===== src/rtl/alu_pkg.sv =====
// alu_pkg
// Shared definitions for the ALU datapath and the sequential divider that
// sits beside it.
//   divu_state_t : divider FSM states (DIVU_IDLE, DIVU_RUN, DIVU_DONE)
//   DIVU_WIDTH   : default operand / result width
//   divu_cnt_w() : width of the divider step counter for a given data width
package alu_pkg;

    typedef enum logic [1:0] {
        DIVU_IDLE = 2'd0,
        DIVU_RUN  = 2'd1,
        DIVU_DONE = 2'd2
    } divu_state_t;

    localparam int DIVU_WIDTH = 32;

    // The counter must be able to represent 0..width.
    function automatic int divu_cnt_w(input int width);
        return $clog2(width + 1);
    endfunction

endpackage


===== src/rtl/divu_step.sv =====
// divu_step
// One combinational restoring-division step.
// Parameters:
//   WIDTH        : operand width
// Ports:
//   rem_in       in  WIDTH    low bits of the current partial remainder
//   dividend_msb in  1        next dividend bit shifted into the remainder
//   divisor      in  WIDTH    divisor
//   rem_out      out WIDTH+1  partial remainder after this step
//   q_bit        out 1        quotient bit produced by this step
module divu_step #(
    parameter int WIDTH = 32
) (
    input  logic [WIDTH-1:0] rem_in,
    input  logic             dividend_msb,
    input  logic [WIDTH-1:0] divisor,
    output logic [WIDTH:0]   rem_out,
    output logic             q_bit
);

    logic [WIDTH:0] prem;
    logic [WIDTH:0] diff;
    logic           borrow;

    assign prem = {rem_in, dividend_msb};

    // The extra top bit of the widened subtraction is the borrow-out, the
    // same decision the ALU's unsigned set-less-than uses: borrow means
    // prem < divisor, so the divisor does not fit and prem is kept.
    assign {borrow, diff} = {1'b0, prem} - {2'b00, divisor};

    assign q_bit   = ~borrow;
    assign rem_out = borrow ? prem : diff;

endmodule


===== src/rtl/divu_seq.sv =====
// divu_seq
// Multi-cycle unsigned restoring divider, one compare/subtract step per
// cycle, launched by a start pulse and finishing with a one-cycle done strobe.
// Configuration macro:
//   DIVU_EARLY_DZ_EN : when defined, a divide by zero skips the iterations
//                      and goes straight to DONE with the same result.
// Parameters:
//   WIDTH : operand, quotient and remainder width (>= 2)
// Ports:
//   clk   in  1      rising-edge clock
//   rst   in  1      asynchronous active-high reset
//   start in  1      launch request, honoured only while busy = 0
//   A     in  WIDTH  dividend, captured on an accepted start
//   B     in  WIDTH  divisor, captured on an accepted start
//   busy  out 1      division in progress
//   done  out 1      one-cycle strobe, Q/R/dz valid
//   Q     out WIDTH  quotient, held until the next accepted start completes
//   R     out WIDTH  remainder, held likewise
//   dz    out 1      divide-by-zero flag, valid with Q/R
module divu_seq
    import alu_pkg::*;
#(
    parameter int WIDTH = DIVU_WIDTH
) (
    input  logic             clk,
    input  logic             rst,
    input  logic             start,
    input  logic [WIDTH-1:0] A,
    input  logic [WIDTH-1:0] B,
    output logic             busy,
    output logic             done,
    output logic [WIDTH-1:0] Q,
    output logic [WIDTH-1:0] R,
    output logic             dz
);

    localparam int CNT_W = divu_cnt_w(WIDTH);

    divu_state_t      state;
    logic [WIDTH-1:0] dq_shift;
    logic [WIDTH-1:0] divisor;
    logic [WIDTH:0]   rem;
    logic [CNT_W-1:0] cnt;
    logic             dz_op;

    logic [WIDTH:0]   rem_next;
    logic             q_bit;
    logic [WIDTH-1:0] quot_next;
    logic             accept;
    logic             last_step;
    logic             unused_rem_msb;

    // The top bit of the partial remainder is always zero between steps,
    // so only the low WIDTH bits feed the next step.
    assign unused_rem_msb = rem[WIDTH];

    divu_step #(
        .WIDTH (WIDTH)
    ) u_step (
        .rem_in       (rem[WIDTH-1:0]),
        .dividend_msb (dq_shift[WIDTH-1]),
        .divisor      (divisor),
        .rem_out      (rem_next),
        .q_bit        (q_bit)
    );

    // The dividend and quotient share one shift register: each step consumes
    // the dividend MSB and the new quotient bit enters at the LSB, so after
    // WIDTH steps the register holds exactly the quotient.
    assign quot_next = {dq_shift[WIDTH-2:0], q_bit};
    assign accept    = start && (state != DIVU_RUN);
    assign last_step = (cnt == CNT_W'(WIDTH - 1));

    // Status outputs are decodes of the state register only, so nothing
    // combinational reaches them from the inputs.
    assign busy = (state == DIVU_RUN);
    assign done = (state == DIVU_DONE);

    // FSM, iteration datapath and result registers. Results are written only
    // on the edge entering DONE so they stay stable through a following run.
    always_ff @(posedge clk or posedge rst) begin
        if (rst) begin
            state    <= DIVU_IDLE;
            dq_shift <= '0;
            divisor  <= '0;
            rem      <= '0;
            cnt      <= '0;
            dz_op    <= 1'b0;
            Q        <= '0;
            R        <= '0;
            dz       <= 1'b0;
        end else begin
            case (state)
                DIVU_IDLE, DIVU_DONE: begin
                    if (accept) begin
                        dq_shift <= A;
                        divisor  <= B;
                        rem      <= '0;
                        cnt      <= '0;
                        dz_op    <= (B == '0);
`ifdef DIVU_EARLY_DZ_EN
                        if (B == '0) begin
                            state <= DIVU_DONE;
                            Q     <= '1;
                            R     <= A;
                            dz    <= 1'b1;
                        end else begin
                            state <= DIVU_RUN;
                        end
`else
                        state <= DIVU_RUN;
`endif
                    end else begin
                        state <= DIVU_IDLE;
                    end
                end
                DIVU_RUN: begin
                    rem      <= rem_next;
                    dq_shift <= quot_next;
                    cnt      <= cnt + 1'b1;
                    if (last_step) begin
                        state <= DIVU_DONE;
                        Q     <= quot_next;
                        R     <= rem_next[WIDTH-1:0];
                        dz    <= dz_op;
                    end
                end
                default: begin
                    state <= DIVU_IDLE;
                end
            endcase
        end
    end

endmodule


===== config.mk =====
export PLATFORM = asap7
export DESIGN_NAME = divu_seq
export DESIGN_NICKNAME = d
export VERILOG_FILES = /design/src/rtl/alu_pkg.sv /design/src/rtl/divu_step.sv /design/src/rtl/divu_seq.sv
export SDC_FILE = /design/constraint.sdc
export NUM_CORES = 1
export LEC_CHECK = 0
export ABC_AREA = 0
export BUFFER_PORTS_ARGS = -buffer_cell BUFx4_ASAP7_75t_R
export CORE_MARGIN = 1.5
export CORE_UTILIZATION = 45
export CORNER = WC
export CTS_CLUSTER_SIZE = 25
export DETAILED_ROUTE_END_ITERATION = 16
export PLACE_DENSITY = 0.74
export SLEW_MARGIN = 20
export SYNTH_ARGS = -nofsm -noshare
export SYNTH_HDL_FRONTEND = slang
export SYNTH_SLANG_ARGS = --single-unit

===== constraint.sdc =====
# times in ps, capacitances in fF
create_clock -name clk -period 1110 [get_ports clk]
set_input_delay 166.5 -clock clk [delete_from_list [all_inputs] [get_ports clk]]
set_output_delay 166.5 -clock clk [all_outputs]
set_load 1 [all_outputs]

**After elaboration in Yosys (flattened, before gate mapping)**

Index checks and enable logic that the tools add are counted.
W data, S select, Z words.

- Register bits after elaboration: 170
- Bits in latches: 0
- Memory bits (writable): 0
- ROM bits: 0
- Bits of input ports: 67
- Output and inout bits: 67
- Word-level logic and storage cells: 36
- Memories: 0

- Add/sub/neg operators: 2
- Multipliers: 0
- Divide/modulo/power cells: 0
- $lt $le $gt $ge: 0
- Equality and inequality tests: 6
- Shifts and indexed selects: 0
- Multiplexer cells: 10
- Bitwise operators: 1
- Reductions and logical operators: 8

Operator list:

| operator | number |
|---|---|
| $pmux W32 S2 | 2 |
| $mux W32 | 3 |
| $sub A33 B32 Y34 | 1 |
| $logic_not A32 Y1 | 1 |
| $pmux W6 S2 | 1 |
| $add A6 B1 Y6 const B | 1 |
| $eq A6 B5 Y1 const B | 1 |
| $mux W6 | 1 |
| $reduce_and A2 Y1 | 3 |
| $ne A2 B1 Y1 const B | 2 |
| $pmux W2 S2 | 1 |
| $eq A2 B1 Y1 const B | 1 |
| $eq A2 B2 Y1 const B | 1 |
| $logic_not A2 Y1 | 1 |
| $mux W2 | 1 |
| $ne A2 B2 Y1 const B | 1 |
| $reduce_bool A2 Y1 | 1 |
| $reduce_or A2 Y1 | 1 |
| $logic_and A1 B1 Y1 | 1 |
| $mux W1 | 1 |
| $not A1 Y1 | 1 |

**Depth between registers and ports, before layout**

Gate-level depths: netlist of run 1.

- Depth in word-level cells: 4
- Mapped depth: 13
- Gate-level depth less buffers: 12

**Modules after synthesis**

From an unflattened synthesis of run 1, not the netlist that was laid out.

- Cells, all modules: 1,194
- Area total of the unflattened synthesis: 161.590 sq um

Modules (own cells, without submodules):

| module | instances | cells an instance | area an instance (sq um) | sequential area each (sq um) |
|---|---|---|---|---|
| divu_seq | 1 | 742 | 111.070 | 64.444 |
| divu_step | 1 | 452 | 50.520 | 0.000 |

**Worst setup path after synthesis of run 1**

Ideal clock, no wire load.

- Kind: register -> register
- Start: reg divisor[5]
- End: reg rem[3]
- Library setup time: 41.0 ps
- Arrival: 614.3 ps
- Data required time: 1,069.0 ps
- Path slack: 454.7 ps
- Cell stages (with the launch flop): 13
- Path buffers: 2
- Clock period less this slack: 655.3 ps
- Path through: DFFASRHQNx1 XNOR2x1 AND4x1 OA31x2 OA211x2 OA31x2 OR3x1 AO21x2 BUFx6f BUFx6f AND2x2 XNOR2x1 OAI22x1

- Longest elaborated chain between the ends: 3

Ends and longest elaborated chain:

| what | line | text |
|---|---|---|
| start: declaration | divu_seq.sv:41 | `logic [WIDTH-1:0] divisor;` |
| start signal: assignment | divu_seq.sv:85 | `divisor <= '0;` |
| start signal: assignment | divu_seq.sv:97 | `divisor <= B;` |
| $sub A33 B32 Y34 | divu_step.sv:30 | `assign {borrow, diff} = {1'b0, prem} - {2'b00, divisor};` |
| $mux W32 | divu_step.sv:33 | `assign rem_out = borrow ? prem : diff;` |
| $pmux W32 S2 | divu_seq.sv:93 | `case (state)` |
| end signal: assignment | divu_seq.sv:118 | `rem <= rem_next;` |
| end: declaration | divu_seq.sv:42 | `logic [WIDTH:0] rem;` |

Every way passes these cells.
A chain may end at the register's enable or synchronous reset.

**Worst setup path after layout of run 1**

- Start: reg state[0]
- End: out busy

- Longest elaborated chain between the ends: 1

Ends and longest elaborated chain:

| what | line | text |
|---|---|---|
| start: declaration | divu_seq.sv:39 | `divu_state_t state;` |
| start signal: assignment | divu_seq.sv:83 | `state <= DIVU_IDLE;` |
| start signal: assignment | divu_seq.sv:111 | `state <= DIVU_RUN;` |
| start signal: assignment | divu_seq.sv:114 | `state <= DIVU_IDLE;` |
| $eq A2 B1 Y1 | divu_seq.sv:76 | `assign busy = (state == DIVU_RUN);` |
| end: declaration | divu_seq.sv:30 | `output logic busy,` |

Every way passes these cells.

==> results of run 1 <==
==> metal layers <==
metal  global-route usage  routed length, µm
M2                 0.2063               1241
M3                 0.1794               1689
M4                0.02269                334
M5                0.02653                120
M7                      0                  0
M6                      0                  0
==> cells in the final DEF (no fill, tap or decap), types with 7 or more instances in the layout <==
cell / count
DFFASRHQNx1: 170
TIEHIx1: 170
BUFx4: 134
INVx1: 129
OA21x2: 92
NAND2x1: 88
AND2x2: 78
AO21x1: 56
XNOR2x2: 46
OAI22x1: 43
OA211x2: 33
AND3x1: 30
XNOR2x1: 29
AO32x1: 29
OR2x2: 26
AOI21x1: 25
BUFx10: 19
OR3x1: 17
AO22x1: 13
NOR2x1: 13
MAJx2: 9
OAI21x1: 9
AO221x1: 8
AND4x1: 7
OR5x1: 7
BUFx2: 7
==> final timing paths <==
kind	from	to	slack (ps)	cells past startpoint
max	state[0]	busy	312	7
min reg2reg	R[8]	R[8]	83	1
min	B[2]	divisor[2]	81	2
max in group asynchronous	rst	rem[8]	794	3
min in group asynchronous	rst	Q[5]	88	2
max reg2reg	divisor[13]	R[11]	363	10
==> per-stage QoR <==
step | worst slack (ps) | instance area, µm²
2_1_floorplan | 126.9 | 161.5
3_3_place_gp | 376.2 | 174.6
3_5_place_dp | 373.0 | 174.9
4_1_cts | 231.4 | 180.8
5_1_grt | 289.1 | 181.7
6_report | 311.8 | 181.7
==> logic make-up (layout without fill, tap and decap cells) <==
group / after synthesis / count (layout) / share of synthesized area
DFF: 170 / 170 / 0.4180
adders and majority gates: 10 / 10 / 0.008985
buffers and inverters: 203 / 316 / 0.07406
xor gates and xnor gates: 81 / 81 / 0.08701
AOI/OAI and AO/OA: 326 / 326 / 0.2464
and+or+nand+nor: 280 / 280 / 0.1652
other: 1 / 170 / 0.0002837
==> layout make-up <==
type | instances | area (µm²) | area share
clock buffer | 21 | 4.097 | 0.02254
clock inverter | 11 | 1.837 | 0.01011
inverter | 133 | 5.934 | 0.03265
multi-input combinational | 697 | 78.27 | 0.4307
sequential | 170 | 64.44 | 0.3546
tap | 136 | 3.966 | 0.02182
tie | 170 | 7.436 | 0.04092
timing repair buffer | 151 | 15.75 | 0.08665
==> power breakdown <==
part | internal (mW) | leakage [nW] | switching [mW]
logic | 0.373 | 1400 | 0.300
clock network | 0.0654 | 105 | 0.0591
registers | 0.237 | 397 | 0.0740
total | 0.676 | 1900 | 0.433
==> flip-flops by register name, summed over array words and instances (netlist names) <==
signal    flops
dz_op         1
Q            32
R            32
dz            1
cnt           6
divisor      32
dq_shift     32
rem          32
state         2
==> worst register-to-register path, delay by kind of cell (launching register included) <==
| family | cells | stage delay [ps] |
|---|---|---|
| AO/OA/AOI/OAI | 4 | 229 |
| XOR/XNOR | 2 | 116 |
| flip-flops | 1 | 135 |
| AND/OR/NAND/NOR | 4 | 227 |
==> flow_summary.json, run 1 <==
{
  "start_kind": "register",
  "drc": 0,
  "layout.cells.non_filler": 1489,
  "ys_seq_area_frac": 0.4180,
  "cts_buffers": 17,
  "design.core.area_um2": 339.1,
  "synth_area_um2": 154.2,
  "critical_path_class": "reg -> out",
  "rsz0062_at_grt": "false",
  "ys_top_cells_by_area": "DFFASRHQNx1, OA21x2, NAND2x1",
  "die_area_um2": 462.6,
  "relSlewSlack": 0.3022,
  "hold_class": "in -> reg",
  "grt_pass1_wl_um": 5281,
  "grt_pass1_vias": 9939,
  "cts_resized": 0,
  "drv_slew": 0,
  "layout-drive-gt1-share": 0.3681,
  "critPathArrivalTime_ps": 632,
  "diodes": 0,
  "cts_setup_buffers": 0,
  "ios": 134,
  "syn_to_final_growth_pct": 17.89,
  "finalHoldViolCount": 0,
  "die_w_um": 21.51,
  "routed-via-count": 10930,
  "viasPerCell": 7.341,
  "crit_chain": "INVx1, BUFx2, NAND2x1, BUFx3, BUFx12f, INVx2, BUFx4",
  "cts_tree": "built",
  "setup.worst_path.end_class": "output pin",
  "ys_top_cells_by_count": "DFFASRHQNx1, INVx1, OA21x2, NAND2x1, AND2x2",
  "fp-row-count": 68,
  "status": "completed",
  "drtIter0Drc": 269,
  "synth.most_common_cell": "DFFASRHQNx1",
  "wl_per_cell_um": 2.275,
  "yosysUniqueCellTypes": 41,
  "fillerInstances": 1786,
  "ys.flop_type": "DFFASRHQNx1",
  "max_cap_viol_count": 0,
  "synthCells": 1071,
  "numPortBuffers": 133,
  "min_period_ps": 798.2,
  "power_mw": 1.110,
  "cts_buffer_depth": 2,
  "cp_slowest_cell": "DFFASRHQNx1",
  "yosys.area.top_type_share": 0.4180,
  "cp_num_buf_inv": 6,
  "holdBufCountCts": 0,
  "synth_area_leader_cell": "DFFASRHQNx1",
  "synth-seq-cells": 170,
  "synthArstFlopShare": 1.000,
  "fmaxAchievable_mhz": 1253,
  "num-nets-final": 1408,
  "grt_max_degree": 67,
  "p_per_area_mw_per_mm2": 6110,
  "clock_skew_ps": 9.317,
  "place.gp.congestion": 0.5884,
  "routed_wl_um": 3387,
  "fin_util": 0.5359,
  "die_y_um": 21.51,
  "setup-tns-final_ps": 0,
  "dr.pass1.iters": 4,
  "drtAntennaViolNets": 0,
  "crit_required_ps": 944,
  "root_buffer": "BUFx4",
  "critPathTopFamily": "buffers and inverters",
  "post-place-cells": 1453,
  "clk_latency_ps": 129,
  "total_leakage_power_nw": 1899,
  "whs_ps": 81.45,
  "start_util": 0.4546,
  "synth_warnings": 1,
  "vdd_ir_drop_max_mv": 1.953,
  "path_clk_slew_ps": 28,
  "finalCritPeriodShare": 0.7191,
  "path_max_fanout": 28,
  "cts_htree_levels": 4,
  "dpl.hpwl_um": 2546,
  "worst_slew_pin_slew_ps": 223.3,
  "overflow": 0,
  "final-setup-viol-count": 0,
  "clock_sinks": 170,
  "cpPeakStageDelay_ps": 103,
  "grt_use_total": 0.08885,
  "synth.avg_cell_area_um2": 0.1439
}
Power figures use the tool's default switching activity.
==> inputs of run 2 (changes only) <==
--- a/config.mk
+++ b/config.mk
@@ -5,14 +5,14 @@
 export SDC_FILE = /design/constraint.sdc
 export NUM_CORES = 1
 export LEC_CHECK = 0
-export ABC_AREA = 0
+export ABC_AREA = 1
 export BUFFER_PORTS_ARGS = -buffer_cell BUFx4_ASAP7_75t_R
 export CORE_MARGIN = 1.5
 export CORE_UTILIZATION = 45
 export CORNER = WC
 export CTS_CLUSTER_SIZE = 25
 export DETAILED_ROUTE_END_ITERATION = 16
-export PLACE_DENSITY = 0.74
+export PLACE_DENSITY = 0.76
 export SLEW_MARGIN = 20
 export SYNTH_ARGS = -nofsm -noshare
 export SYNTH_HDL_FRONTEND = slang
==> constraint.sdc (replaced) <==
# times in ps, capacitances in fF
create_clock -name clk -period 640 [get_ports clk]
set_input_delay 96 -clock clk [delete_from_list [all_inputs] [get_ports clk]]
set_output_delay 96 -clock clk [all_outputs]
set_load 1 [all_outputs]
==> run 2 against run 1 <==
Against the previous run: utilization up 0.77 points; synthesized area up 8.5%; die area up 7.3%; critical path depth rose by 3; worst hold slack got worse by 71 ps; register-to-register slack worse by 320 ps.
==> flow_summary.json, run 2 <==
{
  "routed-via-count": 11900,
  "grt_use_total": 0.09152,
  "layout.cells.non_filler": 1747,
  "synthXorXnorAreaFrac": 0.05474,
  "crit_required_ps": 728,
  "die_w_um": 22.28,
  "yosys.area.top_type_share": 0.3853,
  "root_buffer": "BUFx4",
  "final-setup-viol-count": 0,
  "yosysUniqueCellTypes": 36,
  "synth-seq-cells": 170,
  "grt_pass1_vias": 11040,
  "whs_ps": 10.86,
  "rsz0062_at_grt": "false",
  "drc": 0,
  "synthArstFlopShare": 1.000,
  "numPortBuffers": 133,
  "cts_buffer_depth": 2,
  "finalHoldViolCount": 0,
  "synth-simple-area-share": 0.2257,
  "grt_max_degree": 87,
  "clk_latency_ps": 130,
  "final_common_cell": "INVx1",
  "synthAdderAreaFrac": 0.002789,
  "overflow": 0,
  "num-nets-final": 1662,
  "routed_wl_um": 3766,
  "fp-row-count": 70,
  "synth.avg_cell_area_um2": 0.1296,
  "viasPerCell": 6.811,
  "ios": 134,
  "cts_htree_levels": 4,
  "ys_seq_area_frac": 0.3853,
  "worst_slew_pin_slew_ps": 202.4,
  "place.gp.congestion": 0.6049,
  "synthCells": 1291,
  "start_kind": "register",
  "drv_slew": 0,
  "final_cell_mix": "INVx1, DFFASRHQNx1, TIEHIx1",
  "synth.most_common_cell": "INVx1",
  "synth_warnings": 1,
  "drtIter0Drc": 256,
  "wl_per_cell_um": 2.156,
  "cts_tree": "built",
  "post-place-cells": 1705,
  "max_cap_viol_count": 0,
  "die_y_um": 22.28,
  "diodes": 0,
  "finalCritPeriodShare": 0.9390,
  "cts_setup_buffers": 0,
  "r2r_slack_ps": 39,
  "die_area_um2": 496.4,
  "setup.worst_path.end_class": "register",
  "fmaxAchievable_mhz": 1664,
  "syn_to_final_growth_pct": 18.09,
  "synth_area_um2": 167.3,
  "grt_pass1_wl_um": 5847,
  "start_util": 0.4604,
  "path_max_fanout": 13,
  "ys.flop_type": "DFFASRHQNx1",
  "dpl.hpwl_um": 2911,
  "critPathArrivalTime_ps": 689,
  "setup-tns-final_ps": 0,
  "path_clk_slew_ps": 26,
  "dr.pass1.iters": 4,
  "ys_top_cells_by_count": "INVx1, DFFASRHQNx1, NAND2x1, NOR2x1, OAI21x1",
  "drtAntennaViolNets": 0,
  "synth_compound_area_frac": 0.2460,
  "clock_sinks": 170,
  "layout-drive-gt1-share": 0.1991,
  "hold_class": "in -> reg",
  "min_period_ps": 600.9,
  "synth_comb_area_leader": "compound AO/OA/AOI/OAI gates",
  "relSlewSlack": 0.3676,
  "synth_area_leader_cell": "DFFASRHQNx1",
  "design.core.area_um2": 363.3,
  "clock_skew_ps": 8.801,
  "status": "completed",
  "ys_top_cells_by_area": "DFFASRHQNx1, OAI21x1, NAND2x1",
  "cts_buffers": 17,
  "critical_path_class": "reg -> reg"
}
-- run 2: kinds of logic after synthesis --
group,count (synthesis)
buffers and inverters,282
flip-flops,170
adder cells (fa/ha/maj),3
other,1
AO/OA/AOI/OAI,376
AND/OR/NAND/NOR,402
XOR/XNOR,57
-- run 2: metal layers --
layer	track usage	wire (µm)	up-vias
M1	-	-	4537
M2	0.2130	1423	6566
M3	0.1793	1826	667
M4	0.02635	379	129
M5	0.02902	136	0
M6	0	0	0
M7	0	0	-
-- run 2: per-stage QoR --
stage	cell area, µm²	utilization	setup slack, ps
global route	197.5	0.5437	22.69
CTS	195.9	0.5392	47.05
finish	197.5	0.5437	39.06
floorplan	174.7	-	91.58
detailed placement	190.5	0.5243	53.30
global placement	190.5	0.5243	61.90
-- run 2: cell type report --
type                    instances  area, µm²
repair buffers                166      17.34
tie cells                     170      7.436
fillers                      1890      165.8
well taps                     140      4.082
clock inverters                12      1.706
inverters                     231      10.29
clock buffers                  20      3.718
multi-input cells             838      88.52
flip-flops and latches        170      64.44
-- run 2: final timing paths --
check	start	cells after the start	endpoint
worst max-delay path	rem[23]	10	R[20]
max in group asynchronous	rst	4	Q[1]
min in group asynchronous	rst	3	dq_shift[14]
worst min-delay path	B[23]	2	divisor[23]
worst max register to register	rem[23]	10	R[20]
worst min register to register	dz_op	1	dz_op
-- run 2: worst max-delay path, stage by stage (launching register included) --
cell and delay (ps):
DFFASRHQNx1 130, XOR2x2 88, NOR2x2 36, AOI21x1 37, OAI21x1 37, NAND2x2 30
NAND2x1 20, AOI21x1 27, BUFx2 85, OAI21x1 38, OAI21x1 24
-- run 2: what timing repair did --
item                                   in CTS  in global routing
endpoints found under the hold margin       0                 21
gates resized for setup                     0                  0
hold buffers                                0                  6
Power of run 2 is not shown: default switching activity piles up to over one toggle a cycle in this logic, so the estimate is an artifact.
==> inputs of run 3 (changes only) <==
--- a/config.mk
+++ b/config.mk
@@ -8,11 +8,11 @@
 export ABC_AREA = 1
 export BUFFER_PORTS_ARGS = -buffer_cell BUFx4_ASAP7_75t_R
 export CORE_MARGIN = 1.5
-export CORE_UTILIZATION = 45
+export CORE_UTILIZATION = 50
 export CORNER = WC
 export CTS_CLUSTER_SIZE = 25
 export DETAILED_ROUTE_END_ITERATION = 16
-export PLACE_DENSITY = 0.76
+export PLACE_DENSITY = 0.79
 export SLEW_MARGIN = 20
 export SYNTH_ARGS = -nofsm -noshare
 export SYNTH_HDL_FRONTEND = slang
==> constraint.sdc (replaced) <==
# times in ps, capacitances in fF
create_clock -name clk -period 630 [get_ports clk]
set_input_delay 94.5 -clock clk [delete_from_list [all_inputs] [get_ports clk]]
set_output_delay 94.5 -clock clk [all_outputs]
set_load 1 [all_outputs]
==> run 3 against run 2 <==
Against the previous run: die area is 8.7% lower; non-clock buffer count is 4 higher; cell count is 0.11% lower; fmax is 2.2% higher; critical path depth is 1 higher; sequential share of layout area hardly changed; via count is 0.58% higher; design area hardly changed; first-iteration DRC count is 9.0% higher; clock-buffer cell count is 3 higher; global-route usage is 0.66 points higher; largest cell class unchanged; highest routed layer unchanged.
==> flow_summary.json, run 3 (same netlist as run 2, synthesis figures left out) <==
{
  "viasPerCell": 6.858,
  "final_cell_mix": "INVx1, DFFASRHQNx1, TIEHIx1",
  "path_max_fanout": 39,
  "cts_htree_levels": 4,
  "fillerInstances": 1751,
  "worst_slew_pin_slew_ps": 220.9,
  "grt_pass1_wl_um": 5741,
  "setup.worst_path.end_class": "register",
  "start_util": 0.5066,
  "fmaxAchievable_mhz": 1701,
  "placed_area_um2": 190.4,
  "syn_to_final_growth_pct": 18.03,
  "cts_resized": 0,
  "status": "completed",
  "drtAntennaViolNets": 0,
  "root_buffer": "BUFx4",
  "design.core.area_um2": 330.2,
  "hold_path_depth": 2,
  "place.gp.congestion": 0.5946,
  "hold_class": "in -> reg",
  "path_clk_slew_ps": 28,
  "layout-drive-gt1-share": 0.2011,
  "grt_max_degree": 98,
  "clock_skew_ps": 10.03,
  "drc": 0,
  "rr_worst_depth": 11,
  "final_common_cell": "INVx1",
  "r2r_slack_ps": 42,
  "wl_per_cell_um": 2.097,
  "fin_area_um2": 197.4,
  "cts_buffers": 17,
  "critical_path_class": "reg -> reg",
  "die_y_um": 21.29,
  "finalHoldViolCount": 0,
  "multi_input_area_um2": 88.52,
  "final-setup-viol-count": 0,
  "setup-tns-final_ps": 0,
  "crit_required_ps": 717,
  "hold_start": "B[15]",
  "ff_latch_area_um2": 64.44,
  "cts_buffer_depth": 2,
  "timing.rr.end": "R[17]",
  "num-nets-final": 1666,
  "diodes": 0,
  "die_area_um2": 453.3,
  "clock_sinks": 170,
  "critPathArrivalTime_ps": 675,
  "ios": 134,
  "r2r-start": "divisor[30]",
  "min_period_ps": 587.9,
  "min_to": "divisor[15]",
  "clk_latency_ps": 130,
  "start_kind": "register",
  "overflow": 0,
  "grt_use_total": 0.09808,
  "relSlewSlack": 0.3097,
  "grt_pass1_vias": 10990,
  "max_cap_viol_count": 0,
  "cts_tree": "built",
  "rsz0062_at_grt": "false",
  "routed_wl_um": 3660,
  "numPortBuffers": 133,
  "dr.pass1.iters": 4,
  "drtIter0Drc": 279,
  "die_w_um": 21.29,
  "fp-row-count": 67,
  "drv_slew": 0,
  "finalCritPeriodShare": 0.9332,
  "routed-via-count": 11970,
  "dpl.hpwl_um": 2816,
  "cts_setup_buffers": 0
}
==> run 3: layer usage <==
layer	global-route usage	vias up	wire length, µm
M2	0.2347	6578	1363
M1	-	4546	-
M4	0.02967	122	396
M7	0	-	0
M6	0	0	0
M5	0.02561	0	120
M3	0.1914	722	1780
==> run 3: metrics by stage <==
| stage | hold slack (ps) | setup WS [ps] | utilization | std cells |
|---|---|---|---|---|
| finish | 9.208 | 42.06 | 0.5980 | 1745 |
| global route | 0.02667 | 22.97 | 0.5980 | 1745 |
| CTS | 1.918 | 47.91 | 0.5938 | 1733 |
| detailed placement | 98.58 | 55.97 | 0.5767 | 1701 |
| global placement | 98.04 | 59.15 | 0.5767 | 1701 |
| floorplan | 83.10 | 81.58 | - | 1460 |
==> run 3: final cells by class <==
type                    count  share of cell area
clock buffers              23             0.02060
clock inverters             9            0.008049
inverters                 231             0.05213
multi-input cells         838              0.4483
flip-flops and latches    170              0.3264
well taps                 134             0.01979
tie cells                 170             0.03766
repair buffers            170             0.08706
==> run 3: critical path: stages (launching register included) <==
cell and delay, ps:
DFFASRHQNx1 117, XOR2x2 66, NOR2x1 37, AND3x2 62
AND2x4 35, NAND2x2 14, NAND2x1 21, AOI21x1 22
BUFx6f 57, NAND2x1 42, OAI21x1 30, OAI21x1 24
==> run 3: worst max path at each step <==
stage / start / end
final: divisor[30] / R[17]
after global routing: divisor[14] / rem[5]
after detailed placement: divisor[29] / rem[7]
after floorplan: rem[24] / rem[22]
after CTS: divisor[29] / rem[7]
after global placement: divisor[29] / R[3]
==> run 3: what timing repair did <==
action                                  4_1_cts  5_1_grt
endpoints found under the setup margin        0        0
hold buffers                                  0       10
endpoints found under the hold margin         0       33
Power of run 3 is left out for the same reason.
